`src/rtl/ctrl_pkg.sv`:
```
// Shared encodings for the multicycle controller: FSM states, opcode classes,
// opcode numbers, mux selects, fault codes and ALU operations.
package ctrl_pkg;

  localparam int unsigned CNT_W = 8;

  typedef enum logic [2:0] {
    ST_RESET,
    ST_FETCH,
    ST_DECODE,
    ST_EXEC,
    ST_MEM,
    ST_WB,
    ST_TRAP
  } state_t;

  // Instruction class produced by the decode table; steers EXEC/MEM/WB sequencing.
  typedef enum logic [2:0] {
    K_ALU,
    K_LOAD,
    K_STORE,
    K_BRANCH,
    K_JUMP,
    K_ILLEGAL
  } op_kind_t;

  // Opcodes 0..7 are register ALU ops whose ALU code is the low opcode bits.
  localparam int unsigned OP_LSL = 7;
  localparam int unsigned OP_ADI = 8;
  localparam int unsigned OP_SWP = 9;
  localparam int unsigned OP_LDW = 10;
  localparam int unsigned OP_STW = 11;
  localparam int unsigned OP_BRZ = 12;
  localparam int unsigned OP_JAL = 13;

  localparam logic [1:0] PC_NEXT   = 2'b00;
  localparam logic [1:0] PC_BRANCH = 2'b01;
  localparam logic [1:0] PC_JUMP   = 2'b10;

  localparam logic [1:0] SRC_A_RS    = 2'b00;
  localparam logic [1:0] SRC_A_RS_HI = 2'b10;

  localparam logic [1:0] SRC_B_RT    = 2'b00;
  localparam logic [1:0] SRC_B_IMM   = 2'b01;
  localparam logic [1:0] SRC_B_RT_LO = 2'b10;
  localparam logic [1:0] SRC_B_ZERO  = 2'b11;

  localparam logic [1:0] DST_NONE = 2'b00;
  localparam logic [1:0] DST_RD   = 2'b01;
  localparam logic [1:0] DST_LINK = 2'b10;

  localparam logic [1:0] WB_ALU  = 2'b00;
  localparam logic [1:0] WB_MEM  = 2'b01;
  localparam logic [1:0] WB_LINK = 2'b10;

  localparam logic [1:0] FAULT_NONE    = 2'b00;
  localparam logic [1:0] FAULT_ILLEGAL = 2'b01;
  localparam logic [1:0] FAULT_TIMEOUT = 2'b10;

  localparam int unsigned ALU_ADD = 0;
  localparam int unsigned ALU_SUB = 1;

endpackage

```
`src/rtl/multicycle_ctrl_if.sv`:
```
// Controller <-> datapath/memory bundle: opcode/flags/handshake in, control strobes out.
interface multicycle_ctrl_if #(
  parameter int unsigned OPC_W   = 4,
  parameter int unsigned ALUOP_W = 3
);
  logic [OPC_W-1:0]   opcode;
  logic               zero;
  logic               mem_ready;
  logic               ir_load;
  logic               pc_en;
  logic [1:0]         pc_src;
  logic               iord;
  logic [ALUOP_W-1:0] alu_op;
  logic [1:0]         alu_src_a;
  logic [1:0]         alu_src_b;
  logic [1:0]         reg_dst;
  logic [1:0]         mem_to_reg;
  logic               mem_read;
  logic               mem_write;
  logic               reg_write;
  logic               sign_ext;
  logic [1:0]         fault;
  logic               busy;

  modport master (
    input  opcode, zero, mem_ready,
    output ir_load, pc_en, pc_src, iord, alu_op, alu_src_a, alu_src_b,
           reg_dst, mem_to_reg, mem_read, mem_write, reg_write, sign_ext,
           fault, busy
  );

  modport slave (
    output opcode, zero, mem_ready,
    input  ir_load, pc_en, pc_src, iord, alu_op, alu_src_a, alu_src_b,
           reg_dst, mem_to_reg, mem_read, mem_write, reg_write, sign_ext,
           fault, busy
  );
endinterface

```
`src/rtl/ctrl_decode.sv`:
```
// Combinational opcode table: instruction class plus the ALU controls used in EXEC/MEM.
module ctrl_decode
  import ctrl_pkg::*;
#(
  parameter int unsigned OPC_W   = 4,
  parameter int unsigned ALUOP_W = 3
) (
  input  logic [OPC_W-1:0]   opcode,
  output op_kind_t           kind,
  output logic [ALUOP_W-1:0] alu_op,
  output logic [1:0]         alu_src_a,
  output logic [1:0]         alu_src_b,
  output logic               sign_ext
);

  always_comb begin
    kind      = K_ILLEGAL;
    alu_op    = ALUOP_W'(ALU_ADD);
    alu_src_a = SRC_A_RS;
    alu_src_b = SRC_B_RT;
    sign_ext  = 1'b0;
    if (opcode <= OPC_W'(OP_LSL)) begin
      kind   = K_ALU;
      alu_op = ALUOP_W'(opcode[2:0]);
    end else begin
      case (opcode)
        OPC_W'(OP_ADI): begin
          kind      = K_ALU;
          alu_src_b = SRC_B_IMM;
        end
        OPC_W'(OP_SWP): begin
          kind      = K_ALU;
          alu_src_a = SRC_A_RS_HI;
          alu_src_b = SRC_B_RT_LO;
        end
        OPC_W'(OP_LDW): begin
          kind      = K_LOAD;
          alu_src_b = SRC_B_ZERO;
        end
        OPC_W'(OP_STW): begin
          kind      = K_STORE;
          alu_src_b = SRC_B_ZERO;
        end
        OPC_W'(OP_BRZ): begin
          kind     = K_BRANCH;
          alu_op   = ALUOP_W'(ALU_SUB);
          sign_ext = 1'b1;
        end
        OPC_W'(OP_JAL): kind = K_JUMP;
        default:        kind = K_ILLEGAL;
      endcase
    end
  end

endmodule

```
`src/rtl/multicycle_ctrl.sv`:
```
// Multicycle CPU control FSM with memory-wait watchdog and sticky fault reporting.
module multicycle_ctrl
  import ctrl_pkg::*;
#(
  parameter int unsigned OPC_W       = 4,
  parameter int unsigned ALUOP_W     = 3,
  parameter int unsigned MEM_TIMEOUT = 15
) (
  input logic               clk,
  input logic               rst,
  multicycle_ctrl_if.master bus
);

  localparam logic [CNT_W-1:0] WAIT_LAST = CNT_W'(MEM_TIMEOUT - 1);

  state_t             state, state_next;
  logic [OPC_W-1:0]   opcode_q;
  logic [CNT_W-1:0]   wait_cnt;
  logic [1:0]         fault_q, fault_next;
  logic               wait_last;
  op_kind_t           kind;
  logic [ALUOP_W-1:0] dec_alu_op;
  logic [1:0]         dec_src_a, dec_src_b;
  logic               dec_sign_ext;

  ctrl_decode #(.OPC_W(OPC_W), .ALUOP_W(ALUOP_W)) u_decode (
    .opcode    (opcode_q),
    .kind      (kind),
    .alu_op    (dec_alu_op),
    .alu_src_a (dec_src_a),
    .alu_src_b (dec_src_b),
    .sign_ext  (dec_sign_ext)
  );

  assign wait_last = (wait_cnt == WAIT_LAST);

  // Wait counter restarts on every state change, so it is zero on entry to FETCH/MEM.
  always_ff @(posedge clk) begin
    if (rst) begin
      state    <= ST_RESET;
      opcode_q <= '0;
      wait_cnt <= '0;
      fault_q  <= FAULT_NONE;
    end else begin
      state   <= state_next;
      fault_q <= fault_next;
      if (state == ST_FETCH && bus.mem_ready) opcode_q <= bus.opcode;
      if (state_next != state) wait_cnt <= '0;
      else if ((state == ST_FETCH || state == ST_MEM) && !bus.mem_ready)
        wait_cnt <= wait_cnt + CNT_W'(1);
    end
  end

  always_comb begin
    state_next     = state;
    fault_next     = fault_q;
    bus.ir_load    = 1'b0;
    bus.pc_en      = 1'b0;
    bus.pc_src     = PC_NEXT;
    bus.iord       = 1'b0;
    bus.alu_op     = '0;
    bus.alu_src_a  = SRC_A_RS;
    bus.alu_src_b  = SRC_B_RT;
    bus.reg_dst    = DST_NONE;
    bus.mem_to_reg = WB_ALU;
    bus.mem_read   = 1'b0;
    bus.mem_write  = 1'b0;
    bus.reg_write  = 1'b0;
    bus.sign_ext   = 1'b0;
    case (state)
      ST_RESET: state_next = ST_FETCH;
      ST_FETCH: begin
        bus.mem_read = 1'b1;
        if (bus.mem_ready) begin
          bus.ir_load = 1'b1;
          state_next  = ST_DECODE;
        end else if (wait_last) begin
          state_next = ST_TRAP;
          fault_next = FAULT_TIMEOUT;
        end
      end
      ST_DECODE: begin
        if (kind == K_ILLEGAL) begin
          state_next = ST_TRAP;
          fault_next = FAULT_ILLEGAL;
        end else begin
          state_next = ST_EXEC;
        end
      end
      ST_EXEC: begin
        bus.alu_op    = dec_alu_op;
        bus.alu_src_a = dec_src_a;
        bus.alu_src_b = dec_src_b;
        bus.sign_ext  = dec_sign_ext;
        case (kind)
          K_LOAD, K_STORE: state_next = ST_MEM;
          K_BRANCH: begin
            bus.pc_en  = 1'b1;
            bus.pc_src = bus.zero ? PC_BRANCH : PC_NEXT;
            state_next = ST_FETCH;
          end
          K_JUMP: begin
            bus.reg_write  = 1'b1;
            bus.reg_dst    = DST_LINK;
            bus.mem_to_reg = WB_LINK;
            bus.pc_en      = 1'b1;
            bus.pc_src     = PC_JUMP;
            state_next     = ST_FETCH;
          end
          default: state_next = ST_WB;
        endcase
      end
      ST_MEM: begin
        bus.iord      = 1'b1;
        bus.alu_op    = dec_alu_op;
        bus.alu_src_a = dec_src_a;
        bus.alu_src_b = dec_src_b;
        bus.sign_ext  = dec_sign_ext;
        bus.mem_read  = (kind == K_LOAD);
        bus.mem_write = (kind == K_STORE);
        if (bus.mem_ready) begin
          if (kind == K_STORE) begin
            bus.pc_en  = 1'b1;
            state_next = ST_FETCH;
          end else begin
            state_next = ST_WB;
          end
        end else if (wait_last) begin
          state_next = ST_TRAP;
          fault_next = FAULT_TIMEOUT;
        end
      end
      ST_WB: begin
        bus.reg_write  = 1'b1;
        bus.reg_dst    = DST_RD;
        bus.mem_to_reg = (kind == K_LOAD) ? WB_MEM : WB_ALU;
        bus.pc_en      = 1'b1;
        state_next     = ST_FETCH;
      end
      ST_TRAP: state_next = ST_TRAP;
      default: state_next = ST_RESET;
    endcase
  end

  assign bus.fault = fault_q;
  assign bus.busy  = (state != ST_FETCH);

endmodule

```
`src/flat_wrapper.sv`:
```
// flat-port wrapper written by rule: the top's interface ports become plain ports
module multicycle_ctrl_flat import ctrl_pkg::*;
#(
  parameter int unsigned OPC_W       = 4,
  parameter int unsigned ALUOP_W     = 3,
  parameter int unsigned MEM_TIMEOUT = 15
)
  (clk, rst, bus_opcode, bus_zero, bus_mem_ready, bus_ir_load, bus_pc_en, bus_pc_src, bus_iord, bus_alu_op, bus_alu_src_a, bus_alu_src_b, bus_reg_dst, bus_mem_to_reg, bus_mem_read, bus_mem_write, bus_reg_write, bus_sign_ext, bus_fault, bus_busy);
  multicycle_ctrl_if #(.OPC_W(OPC_W), .ALUOP_W(ALUOP_W)) bus_i ();
  input logic clk;
  input logic rst;
  input wire logic [$bits(bus_i.opcode)-1:0] bus_opcode;
  input wire logic [$bits(bus_i.zero)-1:0] bus_zero;
  input wire logic [$bits(bus_i.mem_ready)-1:0] bus_mem_ready;
  output wire logic [$bits(bus_i.ir_load)-1:0] bus_ir_load;
  output wire logic [$bits(bus_i.pc_en)-1:0] bus_pc_en;
  output wire logic [$bits(bus_i.pc_src)-1:0] bus_pc_src;
  output wire logic [$bits(bus_i.iord)-1:0] bus_iord;
  output wire logic [$bits(bus_i.alu_op)-1:0] bus_alu_op;
  output wire logic [$bits(bus_i.alu_src_a)-1:0] bus_alu_src_a;
  output wire logic [$bits(bus_i.alu_src_b)-1:0] bus_alu_src_b;
  output wire logic [$bits(bus_i.reg_dst)-1:0] bus_reg_dst;
  output wire logic [$bits(bus_i.mem_to_reg)-1:0] bus_mem_to_reg;
  output wire logic [$bits(bus_i.mem_read)-1:0] bus_mem_read;
  output wire logic [$bits(bus_i.mem_write)-1:0] bus_mem_write;
  output wire logic [$bits(bus_i.reg_write)-1:0] bus_reg_write;
  output wire logic [$bits(bus_i.sign_ext)-1:0] bus_sign_ext;
  output wire logic [$bits(bus_i.fault)-1:0] bus_fault;
  output wire logic [$bits(bus_i.busy)-1:0] bus_busy;
  assign bus_i.opcode = bus_opcode;
  assign bus_i.zero = bus_zero;
  assign bus_i.mem_ready = bus_mem_ready;
  assign bus_ir_load = bus_i.ir_load;
  assign bus_pc_en = bus_i.pc_en;
  assign bus_pc_src = bus_i.pc_src;
  assign bus_iord = bus_i.iord;
  assign bus_alu_op = bus_i.alu_op;
  assign bus_alu_src_a = bus_i.alu_src_a;
  assign bus_alu_src_b = bus_i.alu_src_b;
  assign bus_reg_dst = bus_i.reg_dst;
  assign bus_mem_to_reg = bus_i.mem_to_reg;
  assign bus_mem_read = bus_i.mem_read;
  assign bus_mem_write = bus_i.mem_write;
  assign bus_reg_write = bus_i.reg_write;
  assign bus_sign_ext = bus_i.sign_ext;
  assign bus_fault = bus_i.fault;
  assign bus_busy = bus_i.busy;
  multicycle_ctrl #(.OPC_W(OPC_W), .ALUOP_W(ALUOP_W), .MEM_TIMEOUT(MEM_TIMEOUT)) u_core (.clk(clk), .rst(rst), .bus(bus_i));
endmodule
```
`config.mk`:
```
export PLATFORM = asap7
export DESIGN_NAME = multicycle_ctrl_flat
export DESIGN_NICKNAME = d
export VERILOG_FILES = /design/src/rtl/ctrl_pkg.sv /design/src/rtl/multicycle_ctrl_if.sv /design/src/rtl/ctrl_decode.sv /design/src/rtl/multicycle_ctrl.sv /design/src/flat_wrapper.sv
export SDC_FILE = /design/constraint.sdc
export NUM_CORES = 1
export LEC_CHECK = 0
export ABC_AREA = 0
export BUFFER_PORTS_ARGS = -buffer_cell BUFx3_ASAP7_75t_R
export CORE_MARGIN = 2
export CORE_UTILIZATION = 45
export CORNER = BC
export DETAILED_ROUTE_END_ITERATION = 8
export GPL_ROUTABILITY_DRIVEN = 0
export PLACE_DENSITY = 0.78
export REMOVE_ABC_BUFFERS = 1
export SYNTH_ARGS = -nofsm -noshare
export SYNTH_HDL_FRONTEND = slang
export SYNTH_SLANG_ARGS = --single-unit
```
`constraint.sdc`:
```
# times in ps, capacitances in fF
create_clock -name clk -period 290 [get_ports clk]
set_input_delay 14.5 -clock clk [delete_from_list [all_inputs] [get_ports clk]]
set_output_delay 14.5 -clock clk [all_outputs]
set_load 1 [all_outputs]
```
`asap7_excerpts/config.mk`:
```
# Excerpt of asap7/config.mk
# A value set with ?= is a default, which the design's own settings replace.
export DONT_USE_CELLS          = *x1p*_ASAP7* *xp*_ASAP7*
export DONT_USE_CELLS          += SDF* ICG*
export IO_PLACER_H             ?= M4
export IO_PLACER_V             ?= M5
export MIN_ROUTING_LAYER       ?= M2
export MIN_CLK_ROUTING_LAYER   ?= M4
export MAX_ROUTING_LAYER       ?= M7
```
`asap7_excerpts/tech.lef`:
```
# Excerpt of asap7/lef/asap7_tech_1x_201209.lef
LAYER M2
  TYPE ROUTING ;
  DIRECTION HORIZONTAL ;
  WIDTH 0.018 ;
  PITCH 0.045 0.036 ;
END M2
LAYER M3
  TYPE ROUTING ;
  DIRECTION VERTICAL ;
  PITCH 0.036 ;
  WIDTH 0.018 ;
END M3
LAYER M4
  TYPE ROUTING ;
  DIRECTION HORIZONTAL ;
  PITCH 0.048 ;
  WIDTH 0.024 ;
END M4
LAYER M5
  TYPE ROUTING ;
  DIRECTION VERTICAL ;
  PITCH 0.048 ;
  WIDTH 0.024 ;
END M5
LAYER M6
  TYPE ROUTING ;
  DIRECTION HORIZONTAL ;
  PITCH 0.064 ;
  WIDTH 0.032 ;
END M6
LAYER M7
  TYPE ROUTING ;
  DIRECTION VERTICAL ;
  PITCH 0.064 ;
  WIDTH 0.032 ;
  TYPE ROUTING ;
  DIRECTION VERTICAL ;
END M7
# Excerpt of asap7/lef/asap7sc7p5t_28_R_1x_220121a.lef
SITE asap7sc7p5t
  CLASS CORE ;
  SIZE 0.054 BY 0.270 ;
END asap7sc7p5t
```
`asap7_excerpts/setRC.tcl`:
```
# Excerpt of asap7/setRC.tcl
# kohm/um and fF/um, for estimates until the routed wires are extracted.
set_layer_rc -layer M2 -resistance 4.62311E-02 -capacitance 1.84542E-01
set_layer_rc -layer M3 -resistance 3.63251E-02 -capacitance 1.53955E-01
set_layer_rc -layer M4 -resistance 2.03083E-02 -capacitance 1.89434E-01
set_layer_rc -layer M5 -resistance 1.93005E-02 -capacitance 1.71593E-01
set_layer_rc -layer M6 -resistance 1.18619E-02 -capacitance 1.76146E-01
set_layer_rc -layer M7 -resistance 1.25311E-02 -capacitance 1.47030E-01
set_wire_rc -signal -resistance 3.23151E-02 -capacitance 1.73323E-01
set_wire_rc -clock -resistance 5.13971E-02 -capacitance 1.44549E-01
```
`asap7_excerpts/cells.lib`:
```
/* Parts of the Liberty data used for synthesis and timing (excerpt, values as in the source). It
   holds, for a selection of cell families, the type with the most total area after synthesis (run
   1). Some cells of the worst setup path after synthesis (run 1) are included. Delay tables are
   given for some arcs of that path. The other tables are samples, cut to their first index points.
   Units and nominal conditions, the same in each file, are given once. Other cells, attributes and
   tables are omitted. */
/* asap7/lib/NLDM/asap7sc7p5t_SIMPLE_RVT_FF_nldm_211120.lib.gz */
library (asap7sc7p5t_SIMPLE_RVT_FF_nldm_250407) {
  delay_model : table_lookup;
  capacitive_load_unit (1,ff);
  leakage_power_unit : "1pW";
  time_unit : "1ps";
  voltage_unit : "1V";
  nom_temperature : 0;
  nom_voltage : 0.77;
  operating_conditions (FF_0.77_0) {
    process : 1;
    temperature : 0;
    voltage : 0.77;
  }
  lu_table_template (delay_template_7x7) {
    variable_1 : input_net_transition;
    variable_2 : total_output_net_capacitance;
  }
  power_lut_template (power_template_7x7) {
    variable_1 : input_transition_time;
    variable_2 : total_output_net_capacitance;
  }
  cell (AND2x2_ASAP7_75t_R) {
    area : 0.08748;
    cell_leakage_power : 91.3895;
    leakage_power () {
      value : 91.3895;
    }
    pin (Y) {
      direction : output;
      function : "(A * B)";
      timing () {
        related_pin : "B";
        timing_sense : positive_unate;
        timing_type : combinational;
        cell_rise (delay_template_7x7) {
          index_1 ("5, 10, 20, 40, 80, 160, 320");
          index_2 ("1.44, 2.88, 5.76, 11.52, 23.04, 46.08, 92.16");
          values ( \
            "14.5526, 17.064, 21.3821, 29.3052, 44.6323, 75.0805, 135.871", \
            "16.0074, 18.5079, 22.8394, 30.7643, 46.0984, 76.553, 137.348", \
            "18.674, 21.1732, 25.5252, 33.439, 48.7714, 79.2408, 140.036", \
            "22.2, 24.7497, 29.1523, 37.1895, 52.5519, 83.0027, 143.811", \
            "26.787, 29.3834, 33.8191, 41.8233, 57.2419, 87.7866, 148.593", \
            "32.2677, 35.0826, 39.6322, 47.6557, 62.9111, 93.4601, 154.605", \
            "38.3376, 41.5458, 46.4652, 54.6509, 69.957, 100.328, 161.188" \
          );
        }
      }
      internal_power () {
        related_pin : "B";
        rise_power (power_template_7x7) {
          index_1 ("5, 10");
          index_2 ("1.44, 2.88, 5.76");
          values ( \
            "0.577474, 0.596758, 0.615319", \
            "0.568742, 0.585598, 0.606037" \
          );
        }
      }
    }
    pin (A) {
      direction : input;
      capacitance : 0.565527;
      rise_capacitance : 0.565527;
      fall_capacitance : 0.554236;
    }
    pin (B) {
      direction : input;
      capacitance : 0.577011;
      rise_capacitance : 0.576139;
      fall_capacitance : 0.577011;
    }
  }
  cell (OR3x1_ASAP7_75t_R) {
    area : 0.08748;
    cell_leakage_power : 72.8067;
    leakage_power () {
      value : 72.8067;
    }
    pin (Y) {
      direction : output;
      function : "(A) + (B) + (C)";
    }
    pin (A) {
      direction : input;
      capacitance : 0.653695;
      rise_capacitance : 0.653695;
      fall_capacitance : 0.652467;
    }
    pin (B) {
      direction : input;
      capacitance : 0.613187;
      rise_capacitance : 0.60146;
      fall_capacitance : 0.613187;
    }
    pin (C) {
      direction : input;
      capacitance : 0.646268;
      rise_capacitance : 0.633163;
      fall_capacitance : 0.646268;
    }
  }
  cell (OR4x1_ASAP7_75t_R) {
    area : 0.10206;
    pin (Y) {
      direction : output;
      function : "(A) + (B) + (C) + (D)";
      timing () {
        related_pin : "D";
        timing_sense : positive_unate;
        timing_type : combinational;
        cell_fall (delay_template_7x7) {
          index_1 ("5, 10, 20, 40, 80, 160, 320");
          index_2 ("0.72, 1.44, 2.88, 5.76, 11.52, 23.04, 46.08");
          values ( \
            "25.4774, 28.3551, 33.0621, 40.9857, 55.1036, 82.0395, 135.341", \
            "26.2724, 29.148, 33.85, 41.7729, 55.8902, 82.8226, 136.125", \
            "27.7786, 30.6621, 35.3639, 43.2724, 57.4055, 84.3501, 137.654", \
            "30.1552, 33.0999, 37.8695, 45.8455, 59.9948, 86.9274, 140.229", \
            "33.5614, 36.5843, 41.473, 49.6212, 63.9987, 91.0379, 144.367", \
            "39.403, 42.5948, 47.7187, 56.1561, 70.6351, 97.8213, 151.307", \
            "50.4451, 53.9127, 59.4377, 68.282, 83.3181, 110.779, 164.325" \
          );
        }
      }
    }
    pin (A) {
      direction : input;
      capacitance : 0.65693;
      rise_capacitance : 0.65693;
      fall_capacitance : 0.65538;
    }
    pin (B) {
      direction : input;
      capacitance : 0.613645;
      rise_capacitance : 0.602144;
      fall_capacitance : 0.613645;
    }
    pin (C) {
      direction : input;
      capacitance : 0.612334;
      rise_capacitance : 0.599666;
      fall_capacitance : 0.612334;
    }
    pin (D) {
      direction : input;
      capacitance : 0.630443;
      rise_capacitance : 0.61667;
      fall_capacitance : 0.630443;
    }
  }
}
/* asap7/lib/NLDM/asap7sc7p5t_SEQ_RVT_FF_nldm_220123.lib */
library (asap7sc7p5t_SEQ_RVT_FF_nldm_220123) {
  lu_table_template (delay_template_7x7) {
    variable_1 : input_net_transition;
    variable_2 : total_output_net_capacitance;
  }
  power_lut_template (passive_power_template_7x1) {
    variable_1 : input_transition_time;
  }
  cell (DFFHQNx1_ASAP7_75t_R) {
    area : 0.2916;
    leakage_power () {
      value : 150.698;
    }
    pin (QN) {
      direction : output;
      function : "IQN";
      timing () {
        related_pin : "CLK";
        timing_sense : non_unate;
        timing_type : rising_edge;
        cell_fall (delay_template_7x7) {
          index_1 ("5, 10, 20, 40, 80, 160, 320");
          index_2 ("0.72, 1.44, 2.88, 5.76, 11.52, 23.04, 46.08");
          values ( \
            "32.221, 35.789, 41.5655, 50.4255, 65.2031, 92.4605, 145.878", \
            "33.746, 37.3171, 43.095, 51.954, 66.7169, 93.9906, 147.409", \
            "36.461, 40.0331, 45.8049, 54.6668, 69.46, 96.7046, 150.123", \
            "40.3932, 43.9543, 49.7248, 58.5865, 73.3693, 100.627, 154.045", \
            "45.564, 49.1282, 54.8955, 63.7651, 78.5317, 105.809, 159.231", \
            "52.3004, 55.8437, 61.6145, 70.4879, 85.2735, 112.537, 165.966", \
            "60.604, 64.1543, 69.9242, 78.7897, 93.5819, 120.861, 174.31" \
          );
        }
      }
    }
    pin (CLK) {
      direction : input;
      capacitance : 0.52201;
      rise_capacitance : 0.517449;
      fall_capacitance : 0.52201;
      internal_power () {
        when : "(!D * !QN)";
        fall_power (passive_power_template_7x1) {
          index_1 ("5, 10, 20");
          values ( \
            "0.729938, 0.724046, 0.718802" \
          );
        }
      }
    }
    pin (D) {
      direction : input;
      capacitance : 0.62135;
      rise_capacitance : 0.62135;
      fall_capacitance : 0.619256;
    }
    ff (IQN,IQNN) {
      clocked_on : "CLK";
      next_state : "!D";
    }
  }
}
```
Use of the excerpt's cells after synthesis (run 1)
{"cell": "DFFHQNx1", "n": 17, "area_um2": 4.957}
{"cell": "AND2x2", "n": 13, "area_um2": 1.137}
{"cell": "OR3x1", "n": 10, "area_um2": 0.875}
{"cell": "OR4x1", "n": 4, "area_um2": 0.408}
{"cell": "other types (31)", "n": 97, "area_um2": 9.929}
{"cell": "all cells", "n": 141, "area_um2": 17.306}

Worst setup path after synthesis (run 1), arc by arc
No wires, ideal clock.
{"block": "synth_launch", "path_kind": "register to register", "launch_clk_at_ps": 0.0}
{"cell": "DFFHQNx1", "arc": "CLK->QN", "edges": "rise->fall", "in_slew_ps": 0.0, "fanout": 3, "load_fF": 3.08, "arc_delay_ps": 40.6}
{"cell": "XNOR2x1", "arc": "B->Y", "edges": "fall->fall", "in_slew_ps": 25.7, "fanout": 2, "load_fF": 1.99, "arc_delay_ps": 21.6}
{"cell": "OR4x1", "arc": "D->Y", "edges": "fall->fall", "in_slew_ps": 16.4, "fanout": 4, "load_fF": 3.36, "arc_delay_ps": 36.1}
{"cell": "OR4x1", "arc": "D->Y", "edges": "fall->fall", "in_slew_ps": 23.1, "fanout": 4, "load_fF": 3.45, "arc_delay_ps": 37.3}
{"cell": "OR3x1", "arc": "C->Y", "edges": "fall->fall", "in_slew_ps": 23.6, "fanout": 2, "load_fF": 1.68, "arc_delay_ps": 26.1}
{"cell": "XOR2x2", "arc": "B->Y", "edges": "fall->rise", "in_slew_ps": 13.7, "fanout": 1, "load_fF": 0.58, "arc_delay_ps": 24.9}
{"cell": "AND2x2", "arc": "B->Y", "edges": "rise->rise", "in_slew_ps": 6.6, "fanout": 1, "load_fF": 0.62, "arc_delay_ps": 13.6}
{"block": "synth_path_end", "arrival_ps": 200.3, "t_required_ps": 275.0, "path_slack_ps": 74.7}

==> results.cfg, run 1 <==
[outcome]
status = completed

[yosys]
seq_area_frac_synth_pct = 28.6
yosysWarnings = 1
syn_area_um2 = 17.3
synth_area_per_cell_um2 = 0.123
async_flop_share_pct = 0
synth_cells = 141
synthFlopType = DFFHQNx1
synth_cell_types = 35
ys_seq_elements = 17

[sta]
fin_crit_ps = 248
final_max_slew_viol_count = 0
relSlewSlack_pct = 78.9
rsz0062_at_grt = false
fin_skew_ps = 2.31
fmax_ghz = 4.03
setup_tns_ps = 0
hold_viol_final = 0
tightest_slew_ps = 67.5
timing.final.crit_share_pct = 85.6
finalSetupViolCount = 0

[global_route]
grt_usage_pct = 4.25
globalRouteOverflowTotal = 0
grt_pass1_wl_um = 573
grt_max_degree = 11
grt_pass1_vias = 1251

[critical_path]
regToRegSetupSlack_ps = 58
reg2reg_to = u_core.wait_cnt[7]$_SDFFE_PP0P_
required_ps = 276
crit_type = reg2out
endpoint_kind = output pin
rr_worst_depth = 6
worstSetupEndpoint = bus_alu_src_a[1]
critPathLaunchType = flip-flop
r2r_start = u_core.state[2]$_SDFF_PP0_
critPathLaunch = u_core.state[2]$_SDFF_PP0_
path_max_fanout = 8
crit_arrival_ps = 234

[die]
die_x_um = 10.2
design.core.area_um2 = 36.2
start_util_pct = 47.7
dieHeight_um = 10.2
io_pins = 31
dieArea_um2 = 104
row_count = 22

[route]
via_per_inst = 6.24
drc = 0
drt-m2-wl_um = 138
routedWlPerCell_um = 1.72
dr_wl_m3_um = 178
drt.antenna.violating_nets = 0
num_vias = 1323
routed_wl_um = 365
drt_pass1_iterations = 2
drt_iter0_markers = 13
m4_length_um = 32

[cts]
root_buffer = BUFx2
clkTransAtPathRegs_ps = 22
post_cts_resized = 0
cts_tree = done
clockBufferDepth = 2
clkLatencyLatePin_ps = 32
numCtsBuffers = 3
cts_setup_buffers = 0
cts_hold_buf = 2
htree_levels = 1
cts_sinks = 17

[cells_and_area]
final_common_cell = BUFx3
layout_common_cells = BUFx3, DFFHQNx1, INVx1, AND3x1, AND2x2
fin_cells = 212
stdcell_area_um2 = 20.8
drive_gt1_share_pct = 46.4
area_growth_pct = 20.2
fin_nets = 177
antenna_cells = 0

[hold_path]
hp-class = in2reg

[pwr]
power.density_nw_per_um2 = 9600
ir_worst_vdd_uv = 2530
power_leakage_nw = 13.7

[flow_run]
maxCapViolCount = 0

[placement]
postPlaceCellArea_um2 = 20.4
dp.cells = 206
port_buffers = 29
dp_hpwl_um = 311
area by class of cell:
| cell class | instances | area (um^2) |
|---|---|---|
| flip-flops and latches | 17 | 4.96 |
| multi-input cells | 99 | 10.7 |
| well taps | 44 | 1.28 |
| fillers | 221 | 15.4 |
| clock buffers | 4 | 0.292 |
| inverters | 14 | 0.656 |
| tie cells | 1 | 0.0437 |
| repair buffers | 33 | 2.86 |
stage by stage:
stage                     power, mW  setup WS, ps  hold WS [ps]  util [%]
after detailed placement      0.157          54.6          25.2      56.2
after CTS                     0.200          43.5         0.986      57.4
after global placement        0.156          58.0          25.0      56.2
final                         0.200          41.7          1.25      57.4
after floorplan               0.143          48.1          9.76         -
after global routing          0.206          34.7          1.64      57.4
cells in the mapped netlist (3+ instances only):
cell type / count / area (um^2)
OR4x1: 4 / 0.408
NAND2x1: 4 / 0.350
AND3x2: 3 / 0.306
OR3x1: 10 / 0.875
BUFx2: 4 / 0.292
NOR2x1: 4 / 0.350
AND2x2: 13 / 1.14
BUFx3: 3 / 0.262
AOI211x1: 3 / 0.525
XOR2x2: 3 / 0.481
OA211x2: 5 / 0.583
OR2x2: 5 / 0.437
AND3x1: 13 / 1.14
INVx1: 13 / 0.569
DFFHQNx1: 17 / 4.96
AO21x1: 4 / 0.350
OA21x2: 6 / 0.612
OAI21x1: 5 / 0.583
cells by family after synthesis:
| kind of cell | count (synthesis) | synth area share [%] |
|---|---|---|
| buffers and inverters | 24 | 9.18 |
| AND/OR/NAND/NOR | 63 | 35.0 |
| XOR/XNOR | 6 | 5.64 |
| other | 1 | 0.253 |
| AO/OA/AOI/OAI | 30 | 21.2 |
| flip-flops | 17 | 28.6 |
flip-flops by register name, summed over array words and instances (netlist names):
| signal | count |
|---|---|
| u_core.wait_cnt | 8 |
| u_core.opcode_q | 4 |
| u_core.state | 3 |
| u_core.bus.fault | 2 |
layer usage:
metal	GRT usage (%)	share of wire [%]
M5	1.39	4.1
M3	8.82	49
M4	1.39	8.8
M7	0	0
M2	8.94	38
M6	0	0
power breakdown:
| group | switching [mW] | internal [mW] |
|---|---|---|
| Clock | 0.0272 | 0.0184 |
| Combinational | 0.0269 | 0.0265 |
| Sequential | 0.00700 | 0.0937 |
| Total | 0.0611 | 0.139 |
critical path: stages (launching register included):
cell and delay [ps]:
DFFHQNx1 57, INVx1 31, AND3x1 31, OR2x2 24, AND3x1 23, AND3x1 19, BUFx3 13
how the worst min path moves through the flow:
| stage | startpoint | endpoint | slack, ps | cells after the start |
|---|---|---|---|---|
| after floorplan | rst | u_core.bus.fault[0]$_SDFFE_PP0P_ | 10 | 1 |
| after global placement | rst | u_core.bus.fault[0]$_SDFFE_PP0P_ | 25 | 2 |
| after detailed placement | rst | u_core.bus.fault[0]$_SDFFE_PP0P_ | 25 | 2 |
| after CTS | rst | u_core.state[2]$_SDFF_PP0_ | 1 | 3 |
| after global routing | rst | u_core.state[2]$_SDFF_PP0_ | 2 | 3 |
| final | rst | u_core.state[2]$_SDFF_PP0_ | 1 | 3 |
No activity file was read; power rests on OpenSTA's default activity.
==> run 2, diff against run 1 <==
Settings changed: CORE_ASPECT_RATIO from default to 0.9.
==> run 2 against run 1 <==
  * Die area is essentially flat
  * Register-to-register slack improved by 4 ps
  * Routed wire length is 2.5% higher
  * Clock power increased by 46%
  * Maximum frequency grew 1.1%
  * Setup slack improved by 2.7 ps
  * Utilization fell by 0.50 points
  * Largest power group unchanged
  * Highest routed layer unchanged
==> results.cfg, run 2 (synthesis gave the netlist of run 1 again) <==
[outcome]
status = completed

[die]
die_x_um = 10.5
start_util_pct = 47.1
dieArea_um2 = 104
io_pins = 31
dieHeight_um = 9.88
design.core.area_um2 = 36.7
row_count = 21

[critical_path]
required_ps = 276
critPathLaunchType = flip-flop
crit_arrival_ps = 231
endpoint_kind = output pin
path_max_fanout = 7
regToRegSetupSlack_ps = 62
rr_worst_depth = 6
crit_type = reg2out

[cells_and_area]
largest_reg_flops = 8
reg_top3 = u_core.wait_cnt (8), u_core.opcode_q (4), u_core.state (3)
final_common_cell = BUFx3
antenna_cells = 0
drive_gt1_share_pct = 46.4
largest_register = u_core.wait_cnt
area_growth_pct = 20.8
layout_common_cells = BUFx3, DFFHQNx1, INVx1, AND3x1, AND2x2
fin_nets = 177

[sta]
hold_viol_final = 0
finalSetupViolCount = 0
fin_skew_ps = 2.35
final_max_slew_viol_count = 0
fmax_ghz = 4.07
relSlewSlack_pct = 79.7
timing.final.crit_share_pct = 84.7
rsz0062_at_grt = false
tightest_slew_ps = 64.8
fin_ws_ps = 44.4
fin_crit_ps = 246
setup_tns_ps = 0
finalHoldWorstSlack_ps = 12.1

[pwr]
pwr-share-comb_pct = 24.4
netSwitchingPower_uw = 63.5
ir_worst_vdd_uv = 3400
p_seq_share_pct = 45.5
internal_power_uw = 157
power_leakage_nw = 13.9
switching_share_pct = 28.7
power.density_nw_per_um2 = 10600
power_frac_clock_pct = 30.1

[route]
via_per_inst = 6.57
num_vias = 1379
drc = 0
routedWlPerCell_um = 1.78
drt.antenna.violating_nets = 0
drt_pass1_iterations = 3
drt_iter0_markers = 11
routed_wl_um = 374

[cts]
post_cts_resized = 0
clkTransAtPathRegs_ps = 23
numCtsBuffers = 3
clkLatencyLatePin_ps = 33
htree_levels = 1
cts_tree = done
clockBufferDepth = 2
cts_setup_buffers = 0
root_buffer = BUFx2
cts_sinks = 17
cts_hold_buf = 2

[global_route]
globalRoutem4Util_pct = 1.93
grt_pass1_wl_um = 607
grtUsagem3_pct = 8.57
globalRouteOverflowTotal = 0
grt_usage_pct = 4.45
globalRoute.busiestLayer = M2
grt_pass1_vias = 1197
grt_max_degree = 11
m2_usage_pct = 9.43

[placement]
place_ws_ps = 60.2
port_buffers = 29
dp_hpwl_um = 306

[flow_run]
maxCapViolCount = 0

[hold_path]
hp-class = in2reg
min_path_cells = 4
-- run 2: cell types whose count changed in the layout (fill, tap and decap cells not counted) --
cell    previous run  this run
BUFx12             0         1
BUFx2              6         5
-- run 2: final cells by class --
class / instances / area [um^2]
fillers: 181 / 15.8
multi-input cells: 99 / 10.7
inverters: 14 / 0.656
well taps: 42 / 1.22
repair buffers: 33 / 2.86
clock buffers: 4 / 0.452
tie cells: 1 / 0.0437
flip-flops and latches: 17 / 4.96
-- run 2: worst paths after layout --
kind,from,to
worst min register to register,u_core.bus.fault[0]$_SDFFE_PP0P_,u_core.bus.fault[0]$_SDFFE_PP0P_
worst max register to register,u_core.state[2]$_SDFF_PP0_,u_core.wait_cnt[7]$_SDFFE_PP0P_
worst max-delay path,u_core.state[2]$_SDFF_PP0_,bus_alu_src_a[1]
worst min-delay path,rst,u_core.bus.fault[0]$_SDFFE_PP0P_
-- run 2: critical path, cell delays in order (launching register included) --
cell	delay [ps]
DFFHQNx1	53
INVx1	30
AND3x1	32
OR2x2	25
AND3x1	24
AND3x1	20
BUFx3	13
-- run 2: power by group through the flow --
stage,logic (mW),clock network [mW],registers (mW)
after detailed placement,0.0528,0,0.104
after global placement,0.0523,0,0.104
after CTS,0.0536,0.0670,0.100
final,0.0538,0.0665,0.101
after global routing,0.0560,0.0701,0.101
after floorplan,0.0374,0,0.105
-- run 2: through the flow --
step	utilization, %	cells	area [um^2]	total power [mW]
3_5_place_dp	55.3	204	20.3	0.157
4_1_cts	56.9	210	20.9	0.221
2_1_floorplan	-	131	16.4	0.143
6_report	56.9	210	20.9	0.221
5_1_grt	56.9	210	20.9	0.227
3_3_place_gp	55.3	204	20.3	0.156
-- run 2: per-layer routing --
layer  wire, um  vias to the layer above  share of wire, %
M7            0                        -                 0
M6            0                        0                 0
M5           22                        0               5.9
M4           38                       23                10
M3          178                       86                48
M2          134                      724                36
M1            -                      546                 -
==> run 3, diff against run 2 <==
Clock period 290 ps to 250 ps, I/O delays scaled along.
==> run 3 against run 2 <==
  * Critical path type unchanged
  * First-iteration DRC count rose to 2.6 times the previous value
  * Flip-flop and latch count did not move
  * Design area rose by 1.3%
  * Sequential power rose by 15%
  * Sequential share of layout area fell by 0.31 points
  * Count of clock-buffer cells in the layout did not move
  * Worst hold slack got worse by 1.7 ps
  * Clock power fell by 20%
  * Routed wire length fell by 2.7%
==> results.cfg, run 3 (synthesis gave the netlist of run 1 again) <==
[cts]
cts_sinks = 17
cts_setup_buffers = 0
clkTransAtPathRegs_ps = 22
numCtsBuffers = 3
clkLatencyLatePin_ps = 33
htree_levels = 1
clockBufferDepth = 2
cts_tree = done
cts_hold_buf = 2
post_cts_resized = 0
root_buffer = BUFx2

[sta]
hold_viol_final = 0
finalSetupViolCount = 0
tightest_slew_ps = 66.4
fin_skew_ps = 2.99
relSlewSlack_pct = 79.3
fin_crit_ps = 229
finalHoldWorstSlack_ps = 10.4
fmax_ghz = 4.36
final_max_slew_viol_count = 0
rsz0062_at_grt = false
setup_tns_ps = 0
timing.final.crit_share_pct = 91.7

[global_route]
globalRouteOverflowTotal = 0
grt_pass1_wl_um = 589
grt_max_degree = 10
grt_usage_pct = 4.22
grt_pass1_vias = 1354

[placement]
postPlaceCellArea_um2 = 20.7
dp_hpwl_um = 311
port_buffers = 29

[cells_and_area]
stdcell_area_um2 = 21.2
reg_top3 = u_core.wait_cnt (8), u_core.opcode_q (4), u_core.state (3)
largest_register = u_core.wait_cnt
drive_gt1_share_pct = 48.0
largest_reg_flops = 8
utilization_pct = 57.7
area_growth_pct = 22.4
fin_nets = 182
final_common_cell = BUFx3
layout_common_cells = BUFx3, DFFHQNx1, INVx1, AND3x1, AND2x2
antenna_cells = 0

[pwr]
ir_worst_vdd_uv = 2730
power_leakage_nw = 14.3
power_frac_clock_pct = 22.7
p_seq_share_pct = 49.5
pwr-share-comb_pct = 27.8
power.density_nw_per_um2 = 11100
netSwitchingPower_uw = 71.6
finalPower_uw = 235
internal_power_uw = 163
switching_share_pct = 30.5

[hold_path]
hp-class = in2reg

[die]
die_x_um = 10.5
io_pins = 31
row_count = 21
start_util_pct = 47.1
design.core.area_um2 = 36.7
dieHeight_um = 9.88
dieArea_um2 = 104

[route]
dr_wl_m3_um = 175
drc = 0
drt_iter0_markers = 29
highest_layer = M5
num_vias = 1389
drt-m2-wl_um = 130
drt_pass1_iterations = 2
routedWlPerCell_um = 1.69
via_per_inst = 6.46
m4_length_um = 39
drt.antenna.violating_nets = 0
routed_wl_um = 364

[critical_path]
crit_arrival_ps = 217
crit_type = reg2out
critPathLaunchType = flip-flop
endpoint_kind = output pin
required_ps = 238
path_max_fanout = 9

[flow_run]
maxCapViolCount = 0

[outcome]
status = completed
[run 3: power groups by stage]
| stage | clock (mW) | sequential (mW) | combinational [mW] |
|---|---|---|---|
| finish | 0.0534 | 0.116 | 0.0652 |
| floorplan | 0 | 0.122 | 0.0434 |
| global placement | 0 | 0.120 | 0.0639 |
| detailed placement | 0 | 0.120 | 0.0645 |
| CTS | 0.0539 | 0.116 | 0.0654 |
| global route | 0.0569 | 0.117 | 0.0682 |
[run 3: worst max-delay path: stages (launching register included)]
cell      delay (ps)
DFFHQNx1          64
NOR2x1            20
AND2x2            23
OR2x2             20
AND3x1            23
AND3x1            19
BUFx3             13
[run 3: routing by layer]
layer	global-route usage (%)	up-vias
M7	0	-
M6	0	0
M5	1.82	0
M4	1.31	21
M3	8.74	102
M2	8.57	710
M1	-	556
[run 3: stage by stage]
stage / std cells / setup WS, ps
after global placement: 209 / 21.5
final: 215 / 20.8
after global routing: 215 / 15.4
after CTS: 215 / 21.6
after floorplan: 131 / 8.09
after detailed placement: 209 / 19.6
[run 3: cell type report]
cell class / count / area [um^2]
Tap cell: 42 / 1.22
Tie cell: 1 / 0.0437
Fill cell: 189 / 15.6
Clock buffer: 4 / 0.292
Multi-Input combinational cell: 99 / 10.7
Timing Repair Buffer: 38 / 3.30
Sequential cell: 17 / 4.96
Inverter: 14 / 0.656
[run 3: worst paths after layout]
check                                                      start                                to  slack [ps]  cells past startpoint
worst max-delay path                  u_core.state[1]$_SDFF_PP0_                  bus_alu_src_a[1]          21                      6
worst min-delay path                                         rst  u_core.bus.fault[0]$_SDFFE_PP0P_          10                      4
worst max register to register        u_core.state[0]$_SDFF_PP0_   u_core.wait_cnt[7]$_SDFFE_PP0P_          22                      6
worst min register to register  u_core.bus.fault[0]$_SDFFE_PP0P_  u_core.bus.fault[0]$_SDFFE_PP0P_          48                      2
